==> src/rtl/absmem_cmp_ctrl.sv <==
// Single-shot refinement-check sequencer: issues one instruction window per reset,
// waits for ILA commit and implementation completion, pulses compare, latches the verdict.
module absmem_cmp_ctrl #(
   parameter int CW      = 8,
   parameter int MAX_CYC = 20,
   parameter int MIN_CYC = 1
) (
   input  logic          clk,
   input  logic          rst,
   input  logic          start,
   input  logic          ila_commit,
   input  logic          vlg_done,
   input  logic          mem_equal,
   input  logic          state_equal,
   input  logic          read_assume_true,
   output logic          issue,
   output logic          compare,
   output logic          busy,
   output logic          ila_done,
   output logic [CW-1:0] cycle_cnt,
   output logic          done,
   output logic          pass,
   output logic          fail,
   output logic          timeout,
   output logic          assume_ok
);

   typedef enum logic [2:0] {
      S_IDLE    = 3'd0,
      S_ISSUE   = 3'd1,
      S_WAIT    = 3'd2,
      S_COMPARE = 3'd3,
      S_DONE    = 3'd4
   } state_t;

   localparam logic [CW-1:0] C_MIN = CW'(MIN_CYC);
   localparam logic [CW-1:0] C_MAX = CW'(MAX_CYC);

   state_t        r_state;
   logic [CW-1:0] r_cnt;
   logic          r_ila_done;
   logic          r_done;
   logic          r_pass;
   logic          r_fail;
   logic          r_timeout;
   logic          r_assume_ok;

   logic          w_busy;
   logic          w_track_commit;
   logic          w_cmp_go;

   assign w_busy         = (r_state == S_ISSUE) || (r_state == S_WAIT) || (r_state == S_COMPARE);
   assign w_track_commit = (r_state == S_ISSUE) || (r_state == S_WAIT);
   // A commit arriving in the same cycle as completion counts, so the live input is ORed in.
   assign w_cmp_go       = vlg_done && (r_ila_done || ila_commit) && (r_cnt >= C_MIN);

   always_ff @(posedge clk) begin
      if (rst) begin
         r_state     <= S_IDLE;
         r_cnt       <= '0;
         r_ila_done  <= 1'b0;
         r_done      <= 1'b0;
         r_pass      <= 1'b0;
         r_fail      <= 1'b0;
         r_timeout   <= 1'b0;
         r_assume_ok <= 1'b1;
      end else begin
         if (w_track_commit && ila_commit)
            r_ila_done <= 1'b1;
         if (w_busy && !read_assume_true)
            r_assume_ok <= 1'b0;

         case (r_state)
            S_IDLE: begin
               if (start)
                  r_state <= S_ISSUE;
            end
            S_ISSUE: begin
               r_cnt   <= '0;
               r_state <= S_WAIT;
            end
            S_WAIT: begin
               // Completion takes priority over the timeout on the last allowed count.
               if (w_cmp_go) begin
                  r_state <= S_COMPARE;
               end else if (r_cnt == C_MAX) begin
                  r_state   <= S_DONE;
                  r_done    <= 1'b1;
                  r_fail    <= 1'b1;
                  r_timeout <= 1'b1;
               end else if (r_cnt != {CW{1'b1}}) begin
                  r_cnt <= r_cnt + 1'b1;
               end
            end
            S_COMPARE: begin
               r_state <= S_DONE;
               r_done  <= 1'b1;
               r_pass  <= mem_equal && state_equal;
               r_fail  <= !(mem_equal && state_equal);
            end
            S_DONE: begin
               r_state <= S_DONE;
            end
            default: begin
               r_state <= S_IDLE;
            end
         endcase
      end
   end

   assign issue     = (r_state == S_ISSUE);
   assign compare   = (r_state == S_COMPARE);
   assign busy      = w_busy;
   assign ila_done  = r_ila_done;
   assign cycle_cnt = r_cnt;
   assign done      = r_done;
   assign pass      = r_pass;
   assign fail      = r_fail;
   assign timeout   = r_timeout;
   assign assume_ok = r_assume_ok;

endmodule
==> config.mk <==
export PLATFORM = asap7
export DESIGN_NAME = absmem_cmp_ctrl
export DESIGN_NICKNAME = d
export VERILOG_FILES = /design/src/rtl/absmem_cmp_ctrl.sv
export SDC_FILE = /design/constraint.sdc
export NUM_CORES = 1
export LEC_CHECK = 0
export BUFFER_PORTS_ARGS = -buffer_cell BUFx4_ASAP7_75t_R
export CAP_MARGIN = 20
export CORE_AREA = 2.5 2.5 8.3 8.5
export CORNER = BC
export CTS_CLUSTER_DIAMETER = 15
export DETAILED_ROUTE_END_ITERATION = 8
export DIE_AREA = 0 0 10.8 11
export PLACE_DENSITY = 0.78
export SLEW_MARGIN = 5
export SYNTH_ARGS = -nofsm -noshare
export SYNTH_HDL_FRONTEND = slang
export SYNTH_SLANG_ARGS = --single-unit
export TNS_END_PERCENT = 10
==> constraint.sdc <==
# times in ps, capacitances in fF
create_clock -name clk -period 190 [get_ports clk]
set_clock_uncertainty 15 [all_clocks]
set_input_delay 38 -clock clk [delete_from_list [all_inputs] [get_ports clk]]
set_output_delay 38 -clock clk [all_outputs]
set_load 1 [all_outputs]
* Word level (Yosys, flattened, before mapping)
Cells that the tools add are included.
Widths: inputs -> output; s select.
** Word-level totals
- Output and inout port bits :: 17
- Input bits :: 8
- Bits in registers :: 17
** Operators by class
- Bitwise logic cells :: 1
- $add $sub $neg :: 1
- Order comparisons :: 1
- Muxes and demuxes :: 12
- Reduce and logical (&&, ||, !) cells :: 18
- Equality and inequality tests :: 12
** Operators by type and width (count)
- $mux 8 :: 3
- $pmux 8 s2 :: 1
- $pmux 3 s4 :: 1
- $mux 3 :: 3
- $add 8x1->8 const B :: 1
- $eq 8x5->1 const B :: 1
- $ge 8x1->1 const B :: 1
- $ne 8x8->1 const B :: 1
- $eq 3x2->1 const B :: 2
- $ne 2x2->1 const B :: 3
- $reduce_and 3->1 :: 2
- $logic_and 1x1->1 :: 5
- $ne 2x1->1 const B :: 2
- $pmux 1 s2 :: 2
- $reduce_and 4->1 :: 1
- $reduce_bool 2->1 :: 2
- $eq 3x1->1 const B :: 1
- $eq 3x3->1 const B :: 1
- $logic_not 3->1 :: 1
- $logic_or 1x1->1 :: 3
- $ne 3x2->1 const B :: 1
- $logic_not 1->1 :: 2
- $mux 1 :: 2
- $reduce_and 2->1 :: 1
- 2 further kinds :: 2

* Logic depth before layout (Yosys ltp)
Gate-level depths: netlist of run 1.
- Depth after elaboration :: 5
- Mapped depth :: 6
- Depth with buffers taken out :: 6

* Least setup slack after synthesis of run 1
OpenSTA, ideal clock, no wires.
- Path type :: register -> register
- Start :: register r_cnt[0], in the netlist cycle_cnt[0]
- End :: register r_cnt[0], in the netlist cycle_cnt[0]
- Clock period less this slack :: 213.3 ps
- Cell stages (with the launch flop) :: 6
- Path slack :: -23.3 ps
- Arrival time :: 183.3 ps
- Buffers on the path :: 0
- Cell sequence :: DFFHQNx1 AND4x2 AO221x2 AO21x2 AND5x1 AO21x2
** Between the ends
- Cells in the longest elaborated chain, start to end :: 5
** RTL lines
- from (decl) :: line 40 : logic [CW-1:0] r_cnt;
- from (signal assigned) :: line 92 : r_cnt <= r_cnt + 1'b1;
- $add 8x1->8 :: line 92
- $mux 8 :: line 91 : end else if (r_cnt != {CW{1'b1}}) begin
- $mux 8 :: line 86 : end else if (r_cnt == C_MAX) begin
- $mux 8 :: line 84 : if (w_cmp_go) begin
- $pmux 8 s2 :: line 73 : case (r_state)
Parallel ways exist; a longest one is shown, timed or not. The select of a mux whose other input is x is not followed.
A chain may end at the register's enable or synchronous reset.

* Worst setup path after layout of run 1
- Start :: register r_cnt[3], in the netlist cycle_cnt[3]
- End :: register r_cnt[0], in the netlist cycle_cnt[0]
** Between the ends
- Cells in the longest elaborated chain, start to end :: 4
** RTL lines
- $ge 8x1->1 :: line 55 : assign w_cmp_go = vlg_done && (r_ila_done || ila_commit) && (r_cnt >= C_MIN);
- $logic_and 1x1->1 :: line 55
- $ne 2x2->1 (no line)
- $reduce_and 4->1 (no line) (*)
Mark *: on every way between the ends. The rest lies on a longest branch, timed or not.

==> results_dict.tcl, run 1 <==
set metrics [dict create \
    core_um2 32.5 \
    holdWs_ps 15.5 \
    clkPwrFrac_pct 23.6 \
    stdcell_area_um2 24.2 \
    cap_violations 0 \
    utilization_pct 74.7 \
    r2r_end "cycle_cnt[0]" \
    cp-end-kind "register" \
    netlist_area_um2 15.7 \
    dpl.cell_count 231 \
    cts_sinks 17 \
    p_leak_nw 19.5 \
    dpl_cell_area_um2 22.1 \
    crit_top_cell "AO21x2" \
    overflow 0 \
    worst_path_max_delay_cell "DFFHQNx2" \
    r2r_cells 5 \
    violations "setup timing" \
    vias 1510 \
    cp.buffers_inverters 0 \
    final_cells 247 \
    area.growth.synth_to_final_pct 54.1 \
    crit_path_max_fanout 6 \
    synth.distinct_cells 28 \
    dieArea_um2 119 \
    firstDrtPassIters 3 \
    critPathRequiredTime_ps 204 \
    holdPathStages 4 \
    powerDensity_nw_per_um2 12700 \
    cts_tree "done" \
    seq_area_frac_synth_pct 31.5 \
    synth_nets 143 \
    drc_errors 0 \
    die_h_um 11 \
    power.share.sequential_pct 46.0 \
    ir_drop_mv 7.86 \
    drt_iter0_markers 28 \
    hp-class "in -> reg" \
    start_util_pct 48.5 \
    cts-root-buf "BUFx2" \
    period_minus_slack_ps 194 \
    numCtsBuffers 3 \
    worst_pin_slew_ps 40.2 \
    drt-vias-per-instance 6.11 \
    path_delay_family "compound AO/OA/AOI/OAI gates" \
    power_mw 0.308 \
    cts.path.max_buffers 2 \
    synth_warnings 1 \
    ant_nets 0 \
    portBuffers 24 \
    htreeDepth 1 \
    layout_commonest_cell "BUFx3" \
    nNetsFinal 214 \
    place_congestion 0.514 \
    min_to "assume_ok" \
    ys_ff_latch 17 \
    rsz0062_at_grt "yes" \
    grt_pass1_wl_um 665 \
    boundaryPins 25 \
    clk_latency_ps 33 \
    layout-drive-gt1-share_pct 56.6 \
    holdBufCountCts 0 \
    fp-row-count 21 \
    fin_ws_ps -4.20 \
    critPathMaxStageDelay_ps 51 \
    switchingPower_mw 0.0879 \
    dpl_worst_slack_ps -8.32 \
    fin_setup_tns_ps -20.1 \
    slew_viol_final 0 \
    wl_um 428 \
    dieWidth_um 10.8 \
    hold_path.startpoint "read_assume_true" \
    intPower_mw 0.220 \
    avgSynthCellArea_um2 0.117 \
    grt_pass1_vias 1457 \
    synth_fa_ha_area_share_pct 0 \
    fin_crit_sh_pct 102 \
    grt_max_degree 13 \
    criticalPathCategory "reg -> reg" \
    ff2ff_setup_slack_ps -4 \
    synth_comb_area_leader "simple AND/OR/NAND/NOR gates" \
    crit_path_start_kind "register" \
    track_usage_pct 4.32 \
    synth_compound_gate_area_share_pct 23.5 \
    p_comb_share_pct 30.3 \
    final_cell_mix "BUFx3, BUFx4, INVx1" \
    arrival_ps 208 \
    path_cells "AND4x1 -> AO221x2 -> AO21x2 -> AND5x1 -> AO21x2" \
    synth-simple-area-share_pct 35.1 \
    diodes 0 \
    wl_per_cell_um 1.73 \
    fmax_mhz 5150 \
    setup_viol 8 \
    reg2reg_from "cycle_cnt[3]" \
    status "finished, violations left" \
    dp_hpwl_um 332 \
    syn-instance-count 135 \
    slew-limit-headroom_pct 87.4 \
    switching_share_pct 28.5 \
    clkTransAtPathRegs_ps 24 \
    hold_violations 0 \
    synth_xor_area_share_pct 0 \
]
-- area by class of cell --
type                            instances  area [µm²]
Multi-Input combinational cell         88        9.65
Fill cell                             155        8.21
Timing Repair Buffer                   72        6.94
Sequential cell                        17        5.00
Tap cell                               42        1.22
Inverter                               24        1.14
Clock buffer                            4       0.292
-- worst reg2reg max path, stage delays in order, from the launching register on --
cell and delay, ps:
DFFHQNx2 51, AND4x1 30, AO221x2 27, AO21x2 22, AND5x1 32, AO21x2 13
-- synthesized netlist by cell type --
cell      count  area (µm²)
NOR2x1       11       0.962
OA21x2        4       0.408
AND4x2        1       0.117
INVx1        23        1.01
AOI221x1      1       0.204
BUFx3         3       0.262
BUFx2         3       0.219
OR3x1         4       0.350
AO21x2        3       0.306
AOI211x1      3       0.525
AO221x2       1       0.160
AO33x2        1       0.146
OR2x2         6       0.525
NAND2x1       6       0.525
AND3x1        7       0.612
AND4x1        3       0.306
AO31x2        1       0.233
OR4x1         6       0.612
AO21x1        6       0.525
OAI22x1       1       0.146
NAND3x1       2       0.321
DFFHQNx1     17        4.96
AND5x1        2       0.233
AOI21x1       7       0.816
AND2x2        7       0.612
OR5x1         3       0.350
OA211x2       2       0.233
INVx2         1      0.0583
-- state kept, by name, summed over array words and instances, names as in the netlist --
name / cells
cycle_cnt: 8
r_state: 3
assume_ok: 1
done: 1
fail: 1
ila_done: 1
pass: 1
timeout: 1
-- how the worst max path moves through the flow --
stage	endpoint	cells past startpoint	from	slack (ps)
after CTS	busy	5	r_state[1]	-3
final	cycle_cnt[0]	5	cycle_cnt[3]	-4
after floorplan	cycle_cnt[3]	5	cycle_cnt[0]	-14
after global routing	cycle_cnt[5]	6	cycle_cnt[3]	-7
after global placement	cycle_cnt[2]	6	cycle_cnt[5]	-6
after detailed placement	cycle_cnt[3]	5	cycle_cnt[2]	-8
-- per-layer routing --
layer | up-vias | GRT usage [%] | routed length [µm]
M3 | 82 | 9.00 | 215
M1 | 606 | - | -
M7 | - | 0 | 0
M4 | 18 | 1.74 | 46
M6 | 0 | 0 | 0
M5 | 0 | 2.18 | 23
M2 | 804 | 8.07 | 142
-- logic make-up (layout without fill, tap and decap cells) --
group | Yosys count | in the layout
buffers and inverters | 30 | 100
AO/OA/AOI/OAI | 30 | 30
flip-flops | 17 | 17
AND/OR/NAND/NOR | 58 | 58
-- power by group through the flow --
stage               clock [mW]  sequential [mW]  combinational, mW
global placement             0            0.148             0.0769
global route            0.0768            0.142             0.0965
detailed placement           0            0.148             0.0776
CTS                     0.0735            0.142             0.0917
finish                  0.0728            0.142             0.0934
floorplan                    0            0.149             0.0454
-- what timing repair did --
item                       CTS  global route
setup buffers               13             0
pin swaps                    9             4
setup endpoints to repair   13            13
gates resized for setup     16             8
No activity file was read; power rests on OpenSTA's default activity.
==> inputs of run 2 (changes only) <==
SKIP_CTS_REPAIR_TIMING = 1   (was default)
==> results_dict.tcl, run 2 (synthesis gave the netlist of run 1 again) <==
set metrics [dict create \
    fmax_mhz 4880 \
    critPathRequiredTime_ps 137 \
    wl_um 415 \
    switching_share_pct 28.3 \
    numCtsBuffers 3 \
    firstDrtPassIters 3 \
    arrival_ps 152 \
    dieWidth_um 10.8 \
    wl_per_cell_um 1.71 \
    fp-row-count 21 \
    cts.path.max_buffers 2 \
    power_mw 0.306 \
    portBuffers 24 \
    grt_pass1_wl_um 612 \
    overflow 0 \
    dpl.cell_count 231 \
    htreeDepth 1 \
    grt_pass1_vias 1353 \
    die_h_um 11 \
    hp-class "in -> reg" \
    layout-drive-gt1-share_pct 53.0 \
    setup_viol 11 \
    violations "setup timing" \
    period_minus_slack_ps 205 \
    p_comb_share_pct 30.2 \
    area.growth.synth_to_final_pct 51.2 \
    clk_latency_ps 33 \
    fin_ws_ps -14.7 \
    start_util_pct 48.5 \
    vias 1521 \
    drc_errors 0 \
    rsz0062_at_grt "yes" \
    power.share.sequential_pct 46.3 \
    grt_max_degree 13 \
    drt-vias-per-instance 6.29 \
    p_leak_nw 18.9 \
    largest_reg_flops 8 \
    core_um2 32.5 \
    final_cells 242 \
    final_cell_mix "BUFx3, INVx1, BUFx4" \
    cap_violations 0 \
    status "finished, violations left" \
    cts_sinks 17 \
    place_congestion 0.514 \
    hold_violations 0 \
    dieArea_um2 119 \
    worst_pin_slew_ps 40.3 \
    ir_drop_mv 7.72 \
    track_usage_pct 3.98 \
    slew_viol_final 0 \
    cp-end-kind "output pin" \
    diodes 0 \
    clkTransAtPathRegs_ps 22 \
    layout_commonest_cell "BUFx3" \
    r2r_cells 5 \
    switchingPower_mw 0.0866 \
    fill_cells 152 \
    boundaryPins 25 \
    dp_hpwl_um 332 \
    utilization_pct 73.3 \
    crit_path_start_kind "register" \
    cts_tree "done" \
    intPower_mw 0.220 \
    holdPathStages 4 \
    nNetsFinal 209 \
    crit_path_max_fanout 3 \
    slew-limit-headroom_pct 87.4 \
    powerDensity_nw_per_um2 12900 \
    fin_crit_sh_pct 108 \
    cts-root-buf "BUFx2" \
    criticalPathCategory "reg -> out" \
    drt_iter0_markers 11 \
    clkPwrFrac_pct 23.5 \
    ant_nets 0 \
]
run 2: layout make-up:
class | instances | area [µm²] | share of cell area [%]
clock buffers | 4 | 0.292 | 1.23
inverters | 24 | 1.09 | 4.60
multi-input cells | 88 | 9.54 | 40.1
flip-flops and latches | 17 | 5.00 | 21.0
well taps | 42 | 1.22 | 5.15
repair buffers | 67 | 6.63 | 27.9
run 2: path summary, 6_finish.rpt:
| check | from | endpoint | slack [ps] |
|---|---|---|---|
| max | r_state[1] | issue | -15 |
| min reg2reg | done | done | 22 |
| min | read_assume_true | assume_ok | 15 |
| max reg2reg | cycle_cnt[5] | cycle_cnt[0] | -7 |
run 2: per-stage QoR:
stage | TNS (ps) | setup WS, ps | hold WS, ps | cell area (µm²)
global route | -74.5 | -18.5 | 15.3 | 23.8
global placement | -25.8 | -5.54 | 21.1 | 22.1
floorplan | -49.7 | -14.5 | 20.4 | 15.7
detailed placement | -35.8 | -8.32 | 21.9 | 22.1
CTS | -103 | -35.3 | 14.4 | 22.4
finish | -44.5 | -14.7 | 15.4 | 23.8
run 2: worst max-delay path, stage by stage, from the launching register on:
cell and delay [ps]:
DFFHQNx1 42, INVx1 12, OR3x1 29, INVx2 11, BUFx6f 14, BUFx6f 11
run 2: metal layers:
| metal | routed length, µm | vias up | GRT usage (%) |
|---|---|---|---|
| M7 | 0 | - | 0 |
| M6 | 0 | 0 | 0 |
| M5 | 24 | 0 | 2.21 |
| M4 | 48 | 21 | 1.67 |
| M3 | 204 | 103 | 7.96 |
| M2 | 138 | 801 | 7.58 |
| M1 | - | 596 | - |
run 2: power by group through the flow:
stage                     clock, mW  sequential (mW)  combinational [mW]
after floorplan                   0            0.149              0.0454
after global placement            0            0.148              0.0769
after detailed placement          0            0.148              0.0776
after CTS                    0.0735            0.142              0.0778
after global routing         0.0766            0.142              0.0957
final                        0.0720            0.142              0.0926
